The PDK used here is IHP SG13G2 with a modified .lib file: the timing, capacitance and power values were changed, while the .lef, .gds and wire RC files are unchanged. All results below are for the modified .lib, and differ from what the original PDK gives.

==> src/rtl/pipe_stage_chain.sv <==
// Chain of STAGES pipeline registers with valid/ready handshake, per-stage stall
// (bubble insertion) and per-stage flush; every stage is exposed for hazard logic.
module pipe_stage_chain #(
  parameter int WIDTH  = 32,
  parameter int STAGES = 4
) (
  input  logic                          clk_i,
  input  logic                          rst_i,
  input  logic                          start_i,
  input  logic                          in_valid_i,
  input  logic [WIDTH-1:0]              in_data_i,
  output logic                          in_ready_o,
  output logic                          out_valid_o,
  output logic [WIDTH-1:0]              out_data_o,
  input  logic                          out_ready_i,
  input  logic [STAGES-1:0]             stall_i,
  input  logic [STAGES-1:0]             flush_i,
  output logic [STAGES-1:0]             stage_valid_o,
  output logic [STAGES*WIDTH-1:0]       stage_data_o,
  output logic [$clog2(STAGES+1)-1:0]   occupancy_o
);

  localparam int OCC_W = $clog2(STAGES+1);

  logic [STAGES-1:0] valid_q, valid_d;
  logic [WIDTH-1:0]  data_q [STAGES];
  logic [WIDTH-1:0]  data_d [STAGES];

  logic [STAGES-1:0] ev, go, load;
  logic              run, take;

  // Handshake resolves from the output end backwards: a stage may move only if
  // the stage after it loads this cycle, which allows full-rate flow when full.
  always_comb begin
    // NOTE: every always_comb output gets a default first so no path can infer a latch.
    run  = start_i & rst_i;
    ev   = valid_q & ~flush_i;
    go   = '0;
    load = '0;

    out_valid_o       = run & ev[STAGES-1] & ~stall_i[STAGES-1];
    take              = out_valid_o & out_ready_i;
    go[STAGES-1]      = take;
    load[STAGES-1]    = run & ~stall_i[STAGES-1] & (~ev[STAGES-1] | go[STAGES-1]);
    for (int k = STAGES-2; k >= 0; k--) begin
      go[k]   = ev[k] & ~stall_i[k] & load[k+1];
      load[k] = run & ~stall_i[k] & (~ev[k] | go[k]);
    end
    in_ready_o = load[0];
  end

  // A stage that does not load keeps its data; its valid bit still honours flush.
  always_comb begin
    valid_d = ev;
    for (int k = 0; k < STAGES; k++) data_d[k] = data_q[k];

    if (load[0]) begin
      valid_d[0] = in_valid_i;
      if (in_valid_i) data_d[0] = in_data_i;
    end
    for (int k = 1; k < STAGES; k++) begin
      if (load[k]) begin
        valid_d[k] = go[k-1];
        if (go[k-1]) data_d[k] = data_q[k-1];
      end
    end
  end

  always_ff @(posedge clk_i) begin
    // NOTE: sequential state is written only with non-blocking assignments.
    if (!rst_i) begin
      valid_q <= '0;
      // NOTE: payload registers are cleared too, so exposed stage data is never X.
      for (int k = 0; k < STAGES; k++) data_q[k] <= '0;
    end else begin
      valid_q <= valid_d;
      for (int k = 0; k < STAGES; k++) data_q[k] <= data_d[k];
    end
  end

  always_comb begin
    stage_valid_o = valid_q;
    out_data_o    = data_q[STAGES-1];
    stage_data_o  = '0;
    occupancy_o   = '0;
    for (int k = 0; k < STAGES; k++) begin
      stage_data_o[k*WIDTH +: WIDTH] = data_q[k];
      occupancy_o = occupancy_o + OCC_W'(valid_q[k]);
    end
  end

endmodule

==> config.mk <==
export PLATFORM = ihp-sg13g2
export DESIGN_NAME = pipe_stage_chain
export DESIGN_NICKNAME = d
export VERILOG_FILES = /design/src/rtl/pipe_stage_chain.sv
export SDC_FILE = /design/constraint.sdc
export NUM_CORES = 1
export LEC_CHECK = 0
export ABC_AREA = 1
export BUFFER_PORTS_ARGS = -buffer_cell sg13g2_buf_4
export CORE_ASPECT_RATIO = 1.25
export CORE_MARGIN = 18
export CORE_UTILIZATION = 46
export CTS_CLUSTER_SIZE = 6
export DETAILED_ROUTE_END_ITERATION = 16
export GPL_TIMING_DRIVEN = 0
export LIB_FILES = /design/modified/sg13g2_stdcell_typ_1p20V_25C.lib
export PLACE_DENSITY_LB_ADDON = 0.12
export SKIP_CTS_REPAIR_TIMING = 1
export SLEW_MARGIN = 20
export SYNTH_ARGS = -nofsm -noshare
export SYNTH_HDL_FRONTEND = slang
export SYNTH_SLANG_ARGS = --single-unit
export TNS_END_PERCENT = 20
==> constraint.sdc <==
create_clock -name clk_i -period 2.5 [get_ports clk_i]
set_clock_uncertainty 0.15 [all_clocks]
set_input_delay 0.75 -clock clk_i [delete_from_list [all_inputs] [get_ports clk_i]]
set_output_delay 0.75 -clock clk_i [all_outputs]
set_load 0.03 [all_outputs]
==> ihp-sg13g2_excerpts/config.mk <==
# Excerpt of ihp-sg13g2/config.mk
# A value set with ?= is a default, which the design's own settings replace.
export DONT_USE_CELLS += \
sg13g2_lgcp_1 \
sg13g2_sighold \
sg13g2_slgcp_1 \
sg13g2_dfrbp_2
export IO_PLACER_V ?= Metal2
export IO_PLACER_H ?= Metal3
export MIN_ROUTING_LAYER    ?= Metal2
export MAX_ROUTING_LAYER    ?= Metal5
==> ihp-sg13g2_excerpts/tech.lef <==
# Excerpt of ihp-sg13g2/lef/sg13g2_tech.lef
LAYER Metal1
  TYPE ROUTING ;
  DIRECTION HORIZONTAL ;
  PITCH 0.42 ;
  WIDTH 0.16 ;
END Metal1
LAYER Metal2
  TYPE ROUTING ;
  DIRECTION VERTICAL ;
  PITCH 0.48 ;
  WIDTH 0.20 ;
END Metal2
LAYER Metal3
  TYPE ROUTING ;
  DIRECTION HORIZONTAL ;
  PITCH 0.42 ;
  WIDTH 0.20 ;
END Metal3
LAYER Metal4
  TYPE ROUTING ;
  DIRECTION VERTICAL ;
  PITCH 0.48 ;
  WIDTH 0.20 ;
END Metal4
LAYER Metal5
  TYPE ROUTING ;
  DIRECTION HORIZONTAL ;
  PITCH 0.42 ;
  WIDTH 0.20 ;
END Metal5
# Excerpt of ihp-sg13g2/lef/sg13g2_stdcell.lef
SITE CoreSite
  CLASS CORE ;
  SIZE 0.48 BY 3.78 ;
END CoreSite
==> ihp-sg13g2_excerpts/setRC.tcl <==
# Excerpt of ihp-sg13g2/setRC.tcl
# kohm/um and pF/um, for estimates until the routed wires are extracted.
set_layer_rc -layer Metal2 -resistance 2.53519E-03 -capacitance 1.69121E-04
set_layer_rc -layer Metal3 -resistance 1.54329E-03 -capacitance 1.82832E-04
set_layer_rc -layer Metal4 -resistance 6.31424E-04 -capacitance 1.66454E-04
set_layer_rc -layer Metal5 -resistance 6.84051E-04 -capacitance 8.57431E-05
set_wire_rc -signal -resistance 2.07259E-03 -capacitance 1.73072E-04
set_wire_rc -clock -resistance 2.48603E-03 -capacitance 1.44812E-04
==> ihp-sg13g2_excerpts/modified/cells.lib <==
/* Modified .lib (not the original IHP SG13G2 values) */
/* Excerpt of the modified library that the flow read. Cells: for some kinds of gate, the type with
   the most total area after synthesis (run 1). It also covers part of the worst setup path after
   layout (run 1). Delay tables are given for some arcs of that path, cut to the rows and columns
   near its slews and loads. Further tables are examples, with their first few index points only.
   Everything else is left out. */
/* /design/modified/sg13g2_stdcell_typ_1p20V_25C.lib (modified) */
library (sg13g2_stdcell_typ_1p20V_25C) {
  delay_model : table_lookup;
  capacitive_load_unit (1,pf);
  leakage_power_unit : "1pW";
  time_unit : "1ns";
  voltage_unit : "1V";
  input_threshold_pct_fall : 50;
  input_threshold_pct_rise : 50;
  nom_voltage : 1.2;
  output_threshold_pct_fall : 50;
  output_threshold_pct_rise : 50;
  slew_lower_threshold_pct_fall : 20;
  slew_lower_threshold_pct_rise : 20;
  slew_upper_threshold_pct_fall : 80;
  slew_upper_threshold_pct_rise : 80;
  power_lut_template (POWER_7x7ds1) {
    variable_1 : input_transition_time;
    variable_2 : total_output_net_capacitance;
  }
  lu_table_template (TIMING_DELAY_7x7ds1) {
    variable_1 : input_net_transition;
    variable_2 : total_output_net_capacitance;
  }
  power_lut_template (passive_POWER_7x1ds1) {
    variable_1 : input_transition_time;
  }
  cell (sg13g2_a21oi_1) {
    area : 9.072;
    cell_leakage_power : 65.2519;
    pin (Y) {
      direction : "output";
      function : "!((A1*A2)+B1)";
      max_capacitance : 0.3;
      internal_power () {
        related_pin : "B1";
        rise_power (POWER_7x7ds1) {
          index_1 ("0.0186, 0.0966, 0.174");
          index_2 ("0.001, 0.0234, 0.039");
          values ( \
            "0.00330717, 0.00396702, 0.00390615", \
            "0.00321951, 0.00360002, 0.00367084", \
            "0.00344661, 0.00348712, 0.00357487" \
          );
        }
      }
    }
    pin (A1) {
      direction : "input";
      capacitance : 0.00247141;
      rise_capacitance : 0.00244845;
      fall_capacitance : 0.00249437;
    }
    pin (A2) {
      direction : "input";
      capacitance : 0.00250058;
      rise_capacitance : 0.00253857;
      fall_capacitance : 0.00246259;
    }
    pin (B1) {
      direction : "input";
      capacitance : 0.0023602;
      rise_capacitance : 0.00241802;
      fall_capacitance : 0.00230239;
    }
  }
  cell (sg13g2_a21oi_2) {
    area : 14.5152;
    pin (Y) {
      direction : "output";
      function : "!((A1*A2)+B1)";
      max_capacitance : 0.6;
      timing () {
        related_pin : "A2";
        timing_sense : negative_unate;
        timing_type : combinational;
        cell_rise (TIMING_DELAY_7x7ds1) {
          index_1 ("0.0186, 0.0966");
          index_2 ("0.001, 0.0468");
          values ( \
            "0.055075, 0.200581", \
            "0.0848325, 0.236364" \
          );
        }
      }
    }
    pin (A1) {
      direction : "input";
      capacitance : 0.00476669;
      rise_capacitance : 0.00472165;
      fall_capacitance : 0.00481173;
    }
    pin (A2) {
      direction : "input";
      capacitance : 0.00498583;
      rise_capacitance : 0.00506052;
      fall_capacitance : 0.00491114;
    }
    pin (B1) {
      direction : "input";
      capacitance : 0.00462489;
      rise_capacitance : 0.00474095;
      fall_capacitance : 0.00450882;
    }
  }
  cell (sg13g2_buf_1) {
    area : 7.2576;
    cell_leakage_power : 51.849;
    pin (X) {
      direction : "output";
      function : "A";
      max_capacitance : 0.3;
    }
    pin (A) {
      direction : "input";
      capacitance : 0.0026029;
      rise_capacitance : 0.00263664;
      fall_capacitance : 0.00256916;
    }
  }
  cell (sg13g2_buf_16) {
    area : 45.36;
    pin (X) {
      direction : "output";
      function : "A";
      max_capacitance : 4.8;
      timing () {
        related_pin : "A";
        timing_sense : positive_unate;
        timing_type : combinational;
        cell_rise (TIMING_DELAY_7x7ds1) {
          index_1 ("0.0186, 0.0966");
          index_2 ("0.001, 0.3744, 0.624");
          values ( \
            "0.0492532, 0.114349, 0.153123", \
            "0.0823768, 0.148523, 0.187215" \
          );
        }
      }
    }
    pin (A) {
      direction : "input";
      capacitance : 0.0196074;
      rise_capacitance : 0.0199362;
      fall_capacitance : 0.0192786;
    }
  }
  cell (sg13g2_buf_8) {
    area : 23.5872;
    pin (X) {
      direction : "output";
      function : "A";
      max_capacitance : 2.4;
      timing () {
        related_pin : "A";
        timing_sense : positive_unate;
        timing_type : combinational;
        cell_rise (TIMING_DELAY_7x7ds1) {
          index_1 ("0.0186, 0.0966");
          index_2 ("0.001, 0.1872");
          values ( \
            "0.049166, 0.113266", \
            "0.0824371, 0.147572" \
          );
        }
      }
    }
    pin (A) {
      direction : "input";
      capacitance : 0.00985065;
      rise_capacitance : 0.0100152;
      fall_capacitance : 0.00968613;
    }
  }
  cell (sg13g2_dfrbpq_1) {
    area : 48.9888;
    cell_leakage_power : 209.312;
    pin (Q) {
      direction : "output";
      function : "IQ";
      max_capacitance : 0.3;
      timing () {
        related_pin : "CLK";
        timing_sense : non_unate;
        timing_type : rising_edge;
        cell_rise (TIMING_DELAY_7x7ds1) {
          index_1 ("0.0186, 0.0966");
          index_2 ("0.001, 0.0234, 0.039");
          values ( \
            "0.159438, 0.225987, 0.270169", \
            "0.197761, 0.264896, 0.309197" \
          );
        }
      }
    }
    pin (CLK) {
      direction : "input";
      capacitance : 0.00326822;
      rise_capacitance : 0.00350383;
      fall_capacitance : 0.00299334;
      internal_power () {
        rise_power (passive_POWER_7x1ds1) {
          index_1 ("0.0186, 0.0966, 0.174");
          values ( \
            "0.0153551, 0.0148181, 0.0148548" \
          );
        }
      }
    }
    pin (D) {
      direction : "input";
      capacitance : 0.00167515;
      rise_capacitance : 0.00166325;
      fall_capacitance : 0.00168707;
    }
    pin (RESET_B) {
      direction : "input";
      capacitance : 0.00600226;
      rise_capacitance : 0.00601398;
      fall_capacitance : 0.00599249;
    }
    ff (IQ,IQN) {
      clear : "RESET_B'";
      clocked_on : "CLK";
      next_state : "D";
    }
  }
  cell (sg13g2_inv_1) {
    area : 5.4432;
    cell_leakage_power : 36.5419;
    pin (Y) {
      direction : "output";
      function : "!(A)";
      max_capacitance : 0.3;
    }
    pin (A) {
      direction : "input";
      capacitance : 0.0025807;
      rise_capacitance : 0.00262728;
      fall_capacitance : 0.00253414;
    }
  }
  cell (sg13g2_inv_2) {
    area : 7.2576;
    pin (Y) {
      direction : "output";
      function : "!(A)";
      max_capacitance : 0.6;
      timing () {
        related_pin : "A";
        timing_sense : negative_unate;
        timing_type : combinational;
        cell_rise (TIMING_DELAY_7x7ds1) {
          index_1 ("0.0186, 0.0966");
          index_2 ("0.001, 0.0468, 0.078");
          values ( \
            "0.0193123, 0.0910463, 0.137753", \
            "0.0363566, 0.136853, 0.185433" \
          );
        }
      }
    }
    pin (A) {
      direction : "input";
      capacitance : 0.00510739;
      rise_capacitance : 0.00519876;
      fall_capacitance : 0.00501602;
    }
  }
  cell (sg13g2_nand2_2) {
    area : 10.8864;
    pin (Y) {
      direction : "output";
      function : "!(A*B)";
      max_capacitance : 0.6;
      timing () {
        related_pin : "B";
        timing_sense : negative_unate;
        timing_type : combinational;
        cell_fall (TIMING_DELAY_7x7ds1) {
          index_1 ("0.0186, 0.0966");
          index_2 ("0.001, 0.0468");
          values ( \
            "0.0415894, 0.165149", \
            "0.0711208, 0.21099" \
          );
        }
      }
    }
    pin (A) {
      direction : "input";
      capacitance : 0.00525612;
      rise_capacitance : 0.00534317;
      fall_capacitance : 0.00516909;
    }
    pin (B) {
      direction : "input";
      capacitance : 0.00537034;
      rise_capacitance : 0.00559517;
      fall_capacitance : 0.00514551;
    }
  }
  cell (sg13g2_nand3_1) {
    area : 9.072;
    cell_leakage_power : 64.5168;
    pin (Y) {
      direction : "output";
      function : "!(A*B*C)";
      max_capacitance : 0.3;
    }
    pin (A) {
      direction : "input";
      capacitance : 0.00270698;
      rise_capacitance : 0.0027408;
      fall_capacitance : 0.00267317;
    }
    pin (B) {
      direction : "input";
      capacitance : 0.00282892;
      rise_capacitance : 0.00292802;
      fall_capacitance : 0.00272983;
    }
    pin (C) {
      direction : "input";
      capacitance : 0.00280042;
      rise_capacitance : 0.00291423;
      fall_capacitance : 0.0026866;
    }
  }
  cell (sg13g2_nor2_1) {
    area : 7.2576;
    cell_leakage_power : 42.291;
    pin (Y) {
      direction : "output";
      function : "!(A+B)";
      max_capacitance : 0.3;
    }
    pin (A) {
      direction : "input";
      capacitance : 0.00246295;
      rise_capacitance : 0.00243987;
      fall_capacitance : 0.00248604;
    }
    pin (B) {
      direction : "input";
      capacitance : 0.00236444;
      rise_capacitance : 0.00242414;
      fall_capacitance : 0.00230473;
    }
  }
  cell (sg13g2_nor2_2) {
    area : 10.8864;
    pin (Y) {
      direction : "output";
      function : "!(A+B)";
      max_capacitance : 0.3;
      timing () {
        related_pin : "A";
        timing_sense : negative_unate;
        timing_type : combinational;
        cell_rise (TIMING_DELAY_7x7ds1) {
          index_1 ("0.0186, 0.0966");
          index_2 ("0.001, 0.0234");
          values ( \
            "0.0464856, 0.12532", \
            "0.0740192, 0.16154" \
          );
        }
      }
    }
    pin (A) {
      direction : "input";
      capacitance : 0.00470069;
      rise_capacitance : 0.00466366;
      fall_capacitance : 0.00473772;
    }
    pin (B) {
      direction : "input";
      capacitance : 0.0045395;
      rise_capacitance : 0.00465841;
      fall_capacitance : 0.00442058;
    }
  }
  cell (sg13g2_o21ai_1) {
    area : 9.072;
    cell_leakage_power : 58.2544;
    pin (Y) {
      direction : "output";
      function : "!((A1+A2)*B1)";
      max_capacitance : 0.3;
      timing () {
        related_pin : "A1";
        timing_sense : negative_unate;
        timing_type : combinational;
        cell_fall (TIMING_DELAY_7x7ds1) {
          index_1 ("0.0186, 0.0966");
          index_2 ("0.001, 0.0234");
          values ( \
            "0.044489, 0.135729", \
            "0.0702837, 0.169493" \
          );
        }
      }
      internal_power () {
        related_pin : "B1";
        rise_power (POWER_7x7ds1) {
          index_1 ("0.0186, 0.0966, 0.174");
          index_2 ("0.001, 0.0234");
          values ( \
            "0.00236481, 0.00308194", \
            "0.00215065, 0.00275236", \
            "0.0023577, 0.00255036" \
          );
        }
      }
    }
    pin (A1) {
      direction : "input";
      capacitance : 0.00367499;
      rise_capacitance : 0.00377596;
      fall_capacitance : 0.00357402;
    }
    pin (A2) {
      direction : "input";
      capacitance : 0.00364125;
      rise_capacitance : 0.00384502;
      fall_capacitance : 0.00343749;
    }
    pin (B1) {
      direction : "input";
      capacitance : 0.0034985;
      rise_capacitance : 0.00359659;
      fall_capacitance : 0.00340041;
    }
  }
  cell (sg13g2_tiehi) {
    area : 7.2576;
    cell_leakage_power : 24.3878;
    pin (L_HI) {
      direction : "output";
      function : "1";
    }
  }
  cell (sg13g2_xor2_1) {
    area : 14.5152;
    cell_leakage_power : 121.979;
    pin (X) {
      direction : "output";
      function : "(A^B)";
      max_capacitance : 0.3;
      timing () {
        related_pin : "A";
        timing_sense : non_unate;
        timing_type : combinational;
        cell_rise (TIMING_DELAY_7x7ds1) {
          index_1 ("0.0186, 0.0966");
          index_2 ("0.001, 0.0234");
          values ( \
            "0.0422829, 0.13728", \
            "0.0628845, 0.161112" \
          );
        }
      }
    }
    pin (A) {
      direction : "input";
      capacitance : 0.0052282;
      rise_capacitance : 0.00529042;
      fall_capacitance : 0.00516596;
    }
    pin (B) {
      direction : "input";
      capacitance : 0.00467341;
      rise_capacitance : 0.00474726;
      fall_capacitance : 0.00459955;
    }
  }
}
Results with the modified .lib:
# --- Use of the excerpt's cells after synthesis (run 1) ---
synth_cells_by_type:
  columns: ["cell", "n", "area_um2"]
  rows:
  - ["dfrbpq_1", 132, 6466.5]
  - ["a21oi_1", 133, 1206.6]
  - ["o21ai_1", 98, 889.1]
  - ["buf_1", 71, 515.3]
  - ["inv_1", 72, 391.9]
  - ["nand3_1", 33, 299.4]
  - ["nor2_1", 10, 72.6]
  - ["a21oi_2", 2, 29.0]
  - ["xor2_1", 2, 29.0]
  - ["buf_8", 1, 23.6]
  - ["nand2_2", 2, 21.8]
  - ["nor2_2", 1, 10.9]
  - ["inv_2", 1, 7.3]
  - ["tiehi", 1, 7.3]
  - ["other types (9)", 52, 446.3]
  - ["total", 611, 10416.5]

# --- Cell delays on the worst setup path of the routed design (run 1) ---
# Extracted parasitics: loads include the wires, and delays are computed at the effective capacitance, not at the whole load.
layout_path_start:
  path_kind: "input to output"
  input_arrival_ns: 0.7500
layout_arcs:
  columns: ["cell", "pins", "edge_in_out", "wire_delay_in_ns", "in_slew_ns", "fanout", "load_cap_pF", "cell_delay_ns"]
  rows:
  - ["buf_8", "A->X", "rise->rise", 0.0001, 0.0003, 1, 0.0068, 0.0433]
  - ["nand2_2", "B->Y", "rise->fall", 0.0001, 0.0142, 2, 0.0134, 0.0730]
  - ["inv_2", "A->Y", "fall->rise", 0.0002, 0.0614, 3, 0.0150, 0.0554]
  - ["nand2b_2", "B->Y", "rise->fall", 0.0001, 0.0472, 2, 0.0093, 0.0680]
  - ["nor2_2", "A->Y", "fall->rise", 0.0001, 0.0540, 2, 0.0082, 0.0855]
  - ["o21ai_1", "B1->Y", "rise->fall", 0.0001, 0.0662, 1, 0.0052, 0.0606]
  - ["buf_2", "A->X", "fall->fall", 0.0001, 0.0527, 2, 0.0100, 0.0784]
  - ["a21oi_2", "A2->Y", "fall->rise", 0.0000, 0.0253, 2, 0.0082, 0.0806]
  - ["o21ai_1", "A1->Y", "rise->fall", 0.0000, 0.0809, 1, 0.0038, 0.0775]
  - ["buf_2", "A->X", "fall->fall", 0.0000, 0.0652, 2, 0.0083, 0.0815]
  - ["a21oi_2", "A1->Y", "fall->rise", 0.0001, 0.0238, 1, 0.0131, 0.0867]
  - ["buf_8", "A->X", "rise->rise", 0.0002, 0.0924, 2, 0.0252, 0.0890]
  - ["buf_16", "A->X", "rise->rise", 0.0003, 0.0253, 1, 0.0327, 0.0575]
layout_capture:
  arrival_ns: 1.6890
  t_required_ns: 1.6000
  path_slack_ns: -0.0890

Results with the modified .lib:
==> results.txt, run 1 <==
- Standard-cell rows: 44
* Max incr delay on CP: about 90 ps
- After floorplanning, the core was sized to cover approximately 0.022 mm2.
- TritonCTS sink count: around 130
- From synthesis to final layout, the design area changed by 58.1%.
- Post-placement cell count: 997
- The checks that failed: max-fanout violations, negative setup slack.
- Setup slack on the worst reg-to-reg path comes out at 370 ps.
- After detailed routing, the average wire length per cell comes to 23.9 um.
* Pre-CTS WS: -291 ps
* Hold/Removal Path Class: flip-flop to flip-flop
- First-iteration detailed-routing DRC count: 230
* Overall via count from detail_route: 5152
- Clock tree from TritonCTS: done
- CTS buffer count: 49
* Status: finished with violations
- Ys Warns: 1
- Worst-path cell chain: buf_8 > nand2_2 > inv_2 > nand2b_2 > nor2_2 > o21ai_1 > buf_2 > a21oi_2 > o21ai_1 > buf_2 > a21oi_2 > buf_8 > buf_16
- Dividing the detail-routed via count by the number of cells gives 4.85.
- The initial antenna violation count came to 0.
- Setup repair after global routing could not meet its margin everywhere.
- Mean Syn Cell Area: 17.0 um2
* Total length of routed wires: ~25000 um
* Share of the yosys chip area belonging to registers: between 60 and 70%
- The number of hold-slack violations in the final timing report came to 0.
* Startpoint Class: primary input
- Maximum count of clock buffers along a single path: 3
* Number of global-route vias before repair: between 5k and 6k
- Across the run, the number of max-cap violations was 0.
- The endpoint identified for the worst register-to-register timing path is data_q[0][14]$_SDFFE_PN0P_.
* Endpoint kind of the worst setup timing path: output pin
- Once routing completed, OpenROAD measured the worst setup slack at -89.0 ps.
* Mapped Cells: ~610
* Number of cells in the finished layout apart from fillers: 1062
- After synthesis the netlist holds a flip-flop and latch count of around 130.
- In this run, distinct cell masters in the synthesized netlist total 23.
- Number of antenna repair diodes: 0
- At the later pin of the worst-skew pair, clock insertion delay measures 330 ps.
- Maximum VDD drop: about 6.3 mV
- The critical path is of the primary input to output pin type.
- HPWL reported at the end of detailed placement: 20900 um
- Entering global routing, the biggest net connects 17 pins.
- Fraction of final layout cells sized beyond drive strength 1: between 20% and 30%
- After synthesis the cells add up to ~0.010 mm2.
- In this run the tightest slew margin relative to its limit is 90.7%.
- DRC Markers: 0
- Clock transition at the registers of the reported paths: roughly 20 ps
- Derived from the worst setup path, the maximum achievable clock frequency is 386 MHz.
- Number of nets with antenna violations after routing: 0
* Root buf cell: buf_8
- Measured in cells, the most critical reg-to-reg path has a length of 19.
- Full die area: 0.0348 mm2
- Leak: 224 nW
- Data on the critical path arrives at its endpoint at ~1700 ps.
* Area after DPL: approximately 0.015 mm2
- Reg2reg start: stage_valid_o[2]$_SDFF_PN0_
- Minimum period implied by the final worst setup slack: 2590 ps
- Min-Delay Startpoint: data_q[0][125]$_SDFFE_PN0P_
* Largest fanout of any net on the critical path: 3
- Hold path cells: 2
- At the pin with the least slew margin, the transition time is about 230 ps.
* Worst hold endpoint: data_q[0][125]$_SDFFE_PN0P_
- Final Setup Violations: 1
- The final max-slew violation count was 0.
* Fin Hold WS: 159 ps
- Critical path required time: around 1600 ps
- Tapcells inserted: 0
- Global-route wire length before repair: 37700 um
* Period utilization: 104%
- The number of max-fanout violations in the final report is 1.
- Overall die height: just over 200 um
* Net count of the finished layout: 1105
* Pwr/cell area: approximately 420 mW/mm2
- For this design, the slowest cell found on the critical path is nor2_2.
- Weighted congestion at the end of routability-driven global placement: about 0.56
* Final instance area: 0.0165 mm2
- The H-tree was split into 5 levels.
* Port buffer count: 211
* Total global routing track utilization: under 10%
* Overflow left after global routing: 0
- Counting the fill cells in the layout gives 1010.
- First-pass iteration count of the detailed router: 4
- Boundary Pins: between 200 and 250
* Starting density of the core: 46.8%
- The floorplan step set the die width to approximately 170 um.
-- final cells by class --
| cell class | count | area [um2] | area share [%] |
|---|---|---|---|
| plain buffers | 80 | 679 | 4.12 |
| repair buffers | 268 | 3520 | 21.4 |
| clock buffers | 53 | 1540 | 9.35 |
| tie cells | 132 | 958 | 5.82 |
| flip-flops and latches | 132 | 6470 | 39.3 |
| inverters | 73 | 399 | 2.42 |
| multi-input cells | 324 | 2910 | 17.7 |
-- critical path: cells and delay by family --
family / cells / cell delay, ps
and+or+nand+nor: 3 / 230
buffers and inverters: 6 / 410
AOI/OAI and AO/OA: 4 / 310
-- report_power, final --
part	internal, mW	switching (mW)	total (mW)
sequential	4.00	0.00671	4.01
combinational	0.0741	0.0996	0.174
clock	1.87	0.842	2.71
total	5.94	0.948	6.89
-- logic make-up after synthesis --
kind of cell / share of synthesized area (%)
AO/OA/AOI/OAI: 20.4
buffers and inverters: 10.1
flip-flops: 62.1
AND/OR/NAND/NOR: 6.98
XOR/XNOR: 0.418
other: 0.0697
-- stage by stage --
stage	setup TNS, ps	util (%)	total power [mW]
5_1_grt	-181	73.9	7.04
3_3_place_gp	-307	64.9	4.19
3_5_place_dp	-296	66.3	4.20
4_1_cts	-306	73.2	6.91
6_report	-89.0	73.9	6.89
2_1_floorplan	-14.7	-	4.12
-- synth_stat cells (all sizes together) --
cell,number,area [um2]
a21oi,135,1240
dfrbpq,132,6470
o21ai,98,889
buf,81,648
inv,73,399
nand2,38,283
nand3,33,299
nor2,11,83.5
nand2b,3,32.7
xor2,2,29.0
nor2b,1,9.07
nor3,1,9.07
nor4,1,10.9
tiehi,1,7.26
xnor2,1,14.5
-- layer usage --
| layer | GRT usage [%] | wire length, um | vias up | share of wire (%) |
|---|---|---|---|---|
| Metal5 | 0 | 0 | - | 0 |
| Metal4 | 0.0642 | 376 | 0 | 1.5 |
| Metal3 | 15.2 | 11200 | 48 | 44 |
| Metal2 | 24.4 | 13800 | 2221 | 54 |
| Metal1 | - | - | 2883 | - |
-- placed cells by master, fill, tap and decap left out --
| cell | synthesis | layout |
|---|---|---|
| nand2b_1 | 2 | 2 |
| nor2_2 | 1 | 2 |
| a21oi_2 | 2 | 2 |
| buf_1 | 71 | 126 |
| o21ai_1 | 98 | 98 |
| dfrbpq_1 | 132 | 132 |
| inv_1 | 72 | 72 |
| nand2_2 | 2 | 3 |
| buf_8 | 1 | 35 |
| buf_2 | 4 | 8 |
| xor2_1 | 2 | 2 |
| buf_4 | 5 | 214 |
| nor4_1 | 1 | 1 |
| nand2b_2 | 1 | 1 |
| nor2b_1 | 1 | 1 |
| xnor2_1 | 1 | 1 |
| buf_16 | 0 | 18 |
| tiehi | 1 | 132 |
| nand2_1 | 36 | 35 |
| nor3_2 | 0 | 1 |
| nor2_1 | 10 | 9 |
| a21oi_1 | 133 | 133 |
| inv_2 | 1 | 1 |
| nand3_1 | 33 | 33 |
-- how the worst max path moves through the flow --
stage	from	to	slack [ps]
6_report	start_i	in_ready_o	-90
5_1_grt	rst_i	in_ready_o	-180
4_1_cts	flush_i[2]	in_ready_o	-310
3_5_place_dp	flush_i[2]	in_ready_o	-290
3_3_place_gp	flush_i[2]	in_ready_o	-310
2_1_floorplan	rst_i	in_ready_o	-10
-- state kept, by name, summed over array words and instances, names as in the netlist --
name,count
stage_valid_o,4
data_q,128
No activity file was read; power rests on OpenSTA's default activity.
==> run 2: changes to the inputs <==
==> constraint.sdc (replaced) <==
create_clock -name clk_i -period 2.1 [get_ports clk_i]
set_clock_uncertainty 0.15 [all_clocks]
set_input_delay 0.63 -clock clk_i [delete_from_list [all_inputs] [get_ports clk_i]]
set_output_delay 0.63 -clock clk_i [all_outputs]
set_load 0.03 [all_outputs]
Results with the modified .lib:
==> results.txt, run 2 (synthesis results as in run 1) <==
* Deepest level of the CTS H-tree: 5
* Unrepaired setup endpoints after global routing: true
* Net count of the finished layout: roughly 1.1k
- Starting density of the core: 46.8%
- The register with the most flip-flops in the layout has 128 of them.
* Data arrival at the endpoint of the critical path: about 1600 ps
- The tree built by TritonCTS fans out to 132 sinks.
- The number of max-fanout violations in the final report was 1.
* Final count of hold timing violations: 0
- Counting instances, the worst hold path has a depth of 2.
- Along the worst path, the maximum fanout reaches 3.
- Timing would allow up to 416 MHz.
* Tapcells inserted: 0
- At the worst endpoint, the required time is 1320 ps.
- The endpoint identified for the worst register-to-register timing path is data_q[0][9]$_SDFFE_PN0P_.
- PnR Total Power: 8.22 mW
- Of the total power, the share spent switching nets is 13.8%.
- STA classifies the critical path endpoint as an output pin.
- For this design the total switching power over the nets is 1.13 mW.
- Weighted congestion at the end of routability-driven global placement: approximately 0.56
- IR analysis of the VDD net gives a maximum drop of 7.43 mV.
- The detailed router put a total of approximately 14000 um of wire on Metal2.
- The repair_antennas step left the layout with diodes totalling 0.
- Failing checks: max-fanout violations, negative setup slack
- Global-route wire length before repair: 37700 um
* Largest reg by FF count: data_q
- The post-route netlist has 28.2% of its cells at a drive strength greater than 1.
- Width of the chip: 171 um
* Combinational cell fraction of total power: 2.6%
* Overall die height: 204 um
- TritonCTS built the clock tree.
- In the detailed route, the total length drawn on Metal3 is 11200 um.
- The die covers 0.0348 mm2.
- Part of the total power dissipated in the clock network: between 30% and 40%
- Boundary Pins: around 210
- The internal power of the cells totals roughly 7.1 mW.
* Startpoint Class: primary input
- Most common cell after layout, fill and taps aside: buf_4
- Number of violations of the max-capacitance limit: 0
- Maximum count of clock buffers along a single path: 3
- Overall via count from detail_route: 5212
- Overflow left after global routing: 0
* Most frequent cells in the layout: buf_4 (217), dfrbpq_1 (132), tiehi (132)
* HPWL reported at the end of detailed placement: approximately 21000 um
- The via count of the first global-routing pass came to between 5k and 6k.
* Post-route setup slack: -303 ps
* Reg2reg start: stage_valid_o[2]$_SDFF_PN0_
- Across all register-to-register paths, the minimum setup slack is 160 ps.
- Port buffer count: roughly 210
- Worst-path cell chain: buf_8 > nand2_2 > inv_2 > nand2b_2 > nor2_2 > o21ai_1 > buf_2 > a21oi_2 > o21ai_1 > buf_2 > a21oi_2 > buf_8 > buf_16 > buf_16
* Pre-CTS WS: -451 ps
- For this run, the detailed router's first-pass iteration total came to 4.
* Critical path's slowest cell: nor2_2
- Worst hold endpoint: data_q[0][125]$_SDFFE_PN0P_
- Wires add up to 25600 um.
- Summed over all nets, wire length on Metal4 after detailed routing comes to 666 um.
- Worst Path Buf+Inv: 7
* Total global routing track utilization: 9.70%
* Family of cells with the greatest summed delay on the critical path: buffers and inverters
* Minimum period implied by the final worst setup slack: 2400 ps
* Leak: roughly 220 nW
- Setup violations remaining at the end of the flow were counted as 1.
* Max Slew Vio Count: 0
- DRC Markers: 0
* Root buf cell: buf_8
* Standard-cell rows: 44
- CTS buffer count: 49
* Hold/Removal Path Class: flip-flop to flip-flop
* Average wire per cell in the routed design: 24.1 um
- Min-Delay Startpoint: data_q[0][125]$_SDFFE_PN0P_
- Counting cells, the worst reg-to-reg path comes to 19.
- The initial antenna violation count is 0.
- Status: finished with violations
* Number of nets with antenna violations after routing: 0
- The tightest hold path in the finished design has a slack of 159 ps.
- Detail-routed via count per cell: 4.90
* Critical Setup Path Class: primary input to output pin
- The clock reaches the later pin of the worst-skew pair after 330 ps.
* Slew at the pin with the worst max-slew slack: 233 ps
* Worst slew slack as a fraction of its limit: about nine tenths
- After clock tree synthesis, the clock-pin slew on the worst setup and hold paths is 20 ps.
- Compared with the post-synthesis result, the final layout area differs by 59.4%.
- Max incr delay on CP: 90 ps
- The total area inside the core boundary comes to 0.0223 mm2.
- First-iteration detailed-routing DRC count: 252
- Period utilization: 114%
- Sequential Power Share: roughly 58%
- In this run the power density over the cells is 495 mW/mm2.
- Largest net degree at the start of global routing: 17
-- run 2: area by class of cell --
cell class	count	area [um2]
clock buffers	53	1540
tie cells	132	958
multi-input cells	324	2930
repair buffers	268	3570
flip-flops and latches	132	6470
fillers	998	5670
plain buffers	81	733
inverters	73	399
-- run 2: per-layer routing --
| metal | share of wire (%) | up-vias | track usage [%] |
|---|---|---|---|
| Metal1 | - | 2889 | - |
| Metal2 | 54 | 2245 | 24.4 |
| Metal3 | 44 | 78 | 15.2 |
| Metal4 | 2.6 | 0 | 0.0642 |
| Metal5 | 0 | - | 0 |
-- run 2: worst min-delay path: stages (launching register included) --
cell and delay, ps:
dfrbpq_1 190, inv_1 40, a21oi_1 50
-- run 2: how the worst max path moves through the flow --
| stage | to | start | slack (ps) | cells after the start |
|---|---|---|---|---|
| 5_1_grt | in_ready_o | rst_i | -390 | 14 |
| 3_5_place_dp | in_ready_o | flush_i[2] | -450 | 13 |
| 4_1_cts | in_ready_o | flush_i[2] | -470 | 13 |
| 3_3_place_gp | in_ready_o | flush_i[2] | -470 | 13 |
| 6_report | in_ready_o | start_i | -300 | 14 |
| 2_1_floorplan | in_ready_o | rst_i | -170 | 13 |
-- run 2: per-stage QoR --
| step | util, % | TNS, ps | cells | area (um2) |
|---|---|---|---|---|
| 2_1_floorplan | - | -175 | 742 | 11400 |
| 3_3_place_gp | 64.9 | -5320 | 953 | 14400 |
| 3_5_place_dp | 66.3 | -15230 | 997 | 14800 |
| 4_1_cts | 73.2 | -466 | 1050 | 16300 |
| 5_1_grt | 74.5 | -954 | 1063 | 16600 |
| 6_report | 74.5 | -303 | 1063 | 16600 |
-- run 2: power groups by stage --
stage	clock network, mW	logic [mW]	registers, mW
final	3.23	0.216	4.77
after global routing	3.38	0.237	4.77
after CTS	3.25	0.196	4.77
after detailed placement	0	0.195	4.81
after global placement	0	0.183	4.81
after floorplan	0	0.0919	4.82
==> run 3: changes to the inputs <==
--- a/config.mk
+++ b/config.mk
@@ -16,6 +16,7 @@
 export LIB_FILES = /design/modified/sg13g2_stdcell_typ_1p20V_25C.lib
 export PLACE_DENSITY_LB_ADDON = 0.12
 export SKIP_CTS_REPAIR_TIMING = 1
+export SKIP_LAST_GASP = 1
 export SLEW_MARGIN = 20
 export SYNTH_ARGS = -nofsm -noshare
 export SYNTH_HDL_FRONTEND = slang
Results with the modified .lib:
==> results.txt, run 3 (synthesis results as in run 1) <==
* Data arrival at the endpoint of the critical path: 1620 ps
- The first global-routing pass estimated 37700 um of wire.
- Largest fanout of any net on the critical path: 3
- Entering global routing, the biggest net connects 17 pins.
- Aggregate negative setup slack: -302 ps
- The core region is 0.0223 mm2.
* Unrepaired setup endpoints after global routing: true
* Number of global-route vias before repair: 5408
- After the last flow step, the layout net total stands at 1106.
- Number of cells in the finished layout apart from fillers: 1063
- Detail-routed via count per cell: around 5
* Port buffer count: 211
- The die is 171 um wide.
* Final Setup Violations: 1
* Maximum count of clock buffers along a single path: 3
- DRC Markers: 0
- Timing analysis after detailed placement gives a worst setup slack of -451 ps.
- The final critical path takes up 114% of the cycle.
- First-pass iteration count of the detailed router: 4
- The checks that failed: max-fanout violations, negative setup slack.
- Hold/Removal Path Class: flip-flop to flip-flop
- Across all layers, the routed design uses 5223 vias.
- The flow ran to the end, but the final reports show violations.
- Starting density of the core: 46.8%
- Max incr delay on CP: 90 ps
* Number of nets with antenna violations after routing: 0
* Fraction of final layout cells sized beyond drive strength 1: 27.8%
- Tapcells inserted: 0
- Average wire per cell in the routed design: 24.1 um
- Multi-input combinational cell area: slightly below 0.003 mm2
- The number of hold-slack violations in the final timing report was 0.
- The initialized floorplan defines 44 standard-cell rows.
* Total length of routed wires: 25600 um
* Endpoint kind of the worst setup timing path: output pin
* Startpoint Class: primary input
- At the end of routability-driven placement, the weighted congestion stood at 0.564.
- Maximum VDD drop: around 7.5 mV
* Worst-path cell chain: buf_8 > nand2_2 > inv_2 > nand2b_2 > nor2_2 > o21ai_1 > buf_2 > a21oi_2 > o21ai_1 > buf_2 > a21oi_2 > buf_8 > buf_16 > buf_16
- Total global routing track utilization: 9.70%
* Most common cell after layout, fill and taps aside: buf_4
- CTS saw 132 sinks.
- Boundary Pins: between 200 and 250
* Full die area: 0.0348 mm2
- The critical path is of the primary input to output pin type.
- In this run, the number of DRC markers left after iteration 0 of detailed routing was 255.
- The register with the most flip-flops in the layout has approximately 130 of them.
- Upper clock frequency limit: 416 MHz
* Layout overhead on the synthesized area: 59.2%
- After layout, the minimum clock period comes to about 2400 ps.
- Overflow left after global routing: 0
- CTS placed an instance of buf_8 at the clock tree root.
- Ranked by flip-flop count, first place goes to data_q.
- The finished cells cover 0.0166 mm2.
- Slew at the pin with the worst max-slew slack: roughly 230 ps
* Number of violations of the max-capacitance limit: 0
* Critical path required time: about 1300 ps
- After clock tree synthesis, the clock-pin slew on the worst setup and hold paths is roughly 20 ps.
- In this run the vertical extent of the chip is 204 um.
- Pwr/cell area: 495 mW/mm2
* Most frequent cells in the layout: buf_4 (217), a21oi_1 (132), dfrbpq_1 (132), tiehi (132), buf_1 (119)
- The H-tree was split into 5 levels.
- Once placement completed, the tool counted placed cells totaling 997.
* Number of antenna repair diodes: 0
* Register Area: 0.00647 mm2
- Counting the fill cells in the layout gives around 1000.
* Worst skew pair latency: 340 ps
* Leak: 223 nW
- Critical path's slowest cell: nor2_2
- Worst slew slack as a fraction of its limit: roughly nine tenths
- In this run, CTS created clock tree buffers numbering 49.
* Clock tree from TritonCTS: done
- The number of max-fanout violations in the final report is 1.
* Post-route setup slack: -302 ps
- The final max-slew violation count is 0.
- After detailed placement, the total cell area comes to 0.0148 mm2.
- The HPWL after detailed placement is 20900 um.
- The initial antenna violation count came to 0.
## run 3: cell count changes in the layout (fill, tap and decap cells not counted)
cell     before  now
a21oi_1     131  132
a21oi_2       4    3
buf_1       117  119
buf_2        12   10
nand2_1      33   34
nand2_2       5    4
## run 3: power by group
part	switching (mW)	total, mW	internal [mW]
registers	0.00808	4.77	4.77
logic	0.121	0.215	0.0945
clock network	1.00	3.23	2.22
## run 3: per-stage QoR
step | hold WS (ps) | power (mW) | utilization, %
floorplan | 226 | 4.91 | -
global placement | 150 | 4.99 | 64.9
detailed placement | 153 | 5.00 | 66.3
CTS | 163 | 8.22 | 73.2
global route | 174 | 8.39 | 74.5
finish | 160 | 8.21 | 74.5
## run 3: metal layers
metal	up-vias	global-route usage [%]	wire, um
Metal2	2267	24.4	13900
Metal5	-	0	33
Metal3	66	15.2	11200
Metal4	2	0.0642	420
Metal1	2888	-	-
## run 3: critical path, delay by kind of cell
| family | cells | cell delay (ps) |
|---|---|---|
| compound gates | 4 | 310 |
| buf+inv | 7 | 450 |
| simple gates | 3 | 230 |
## run 3: final cells by class
cell class                      count  share of cell area, %
Timing Repair Buffer              268                   21.5
Sequential cell                   132                   39.0
Inverter                           73                   2.41
Clock buffer                       53                   9.29
Multi-Input combinational cell    324                   17.6
Buffer                             81                   4.42
Tie cell                          132                   5.78
## run 3: path summary, 6_finish.rpt
check | startpoint | end | slack [ps] | depth (start not counted)
min | data_q[0][125]$_SDFFE_PN0P_ | data_q[0][125]$_SDFFE_PN0P_ | 160 | 2
max | start_i | in_ready_o | -300 | 14
max reg2reg | stage_valid_o[2]$_SDFF_PN0_ | data_q[0][6]$_SDFFE_PN0P_ | 160 | 19
min reg2reg | data_q[0][125]$_SDFFE_PN0P_ | data_q[0][125]$_SDFFE_PN0P_ | 160 | 2
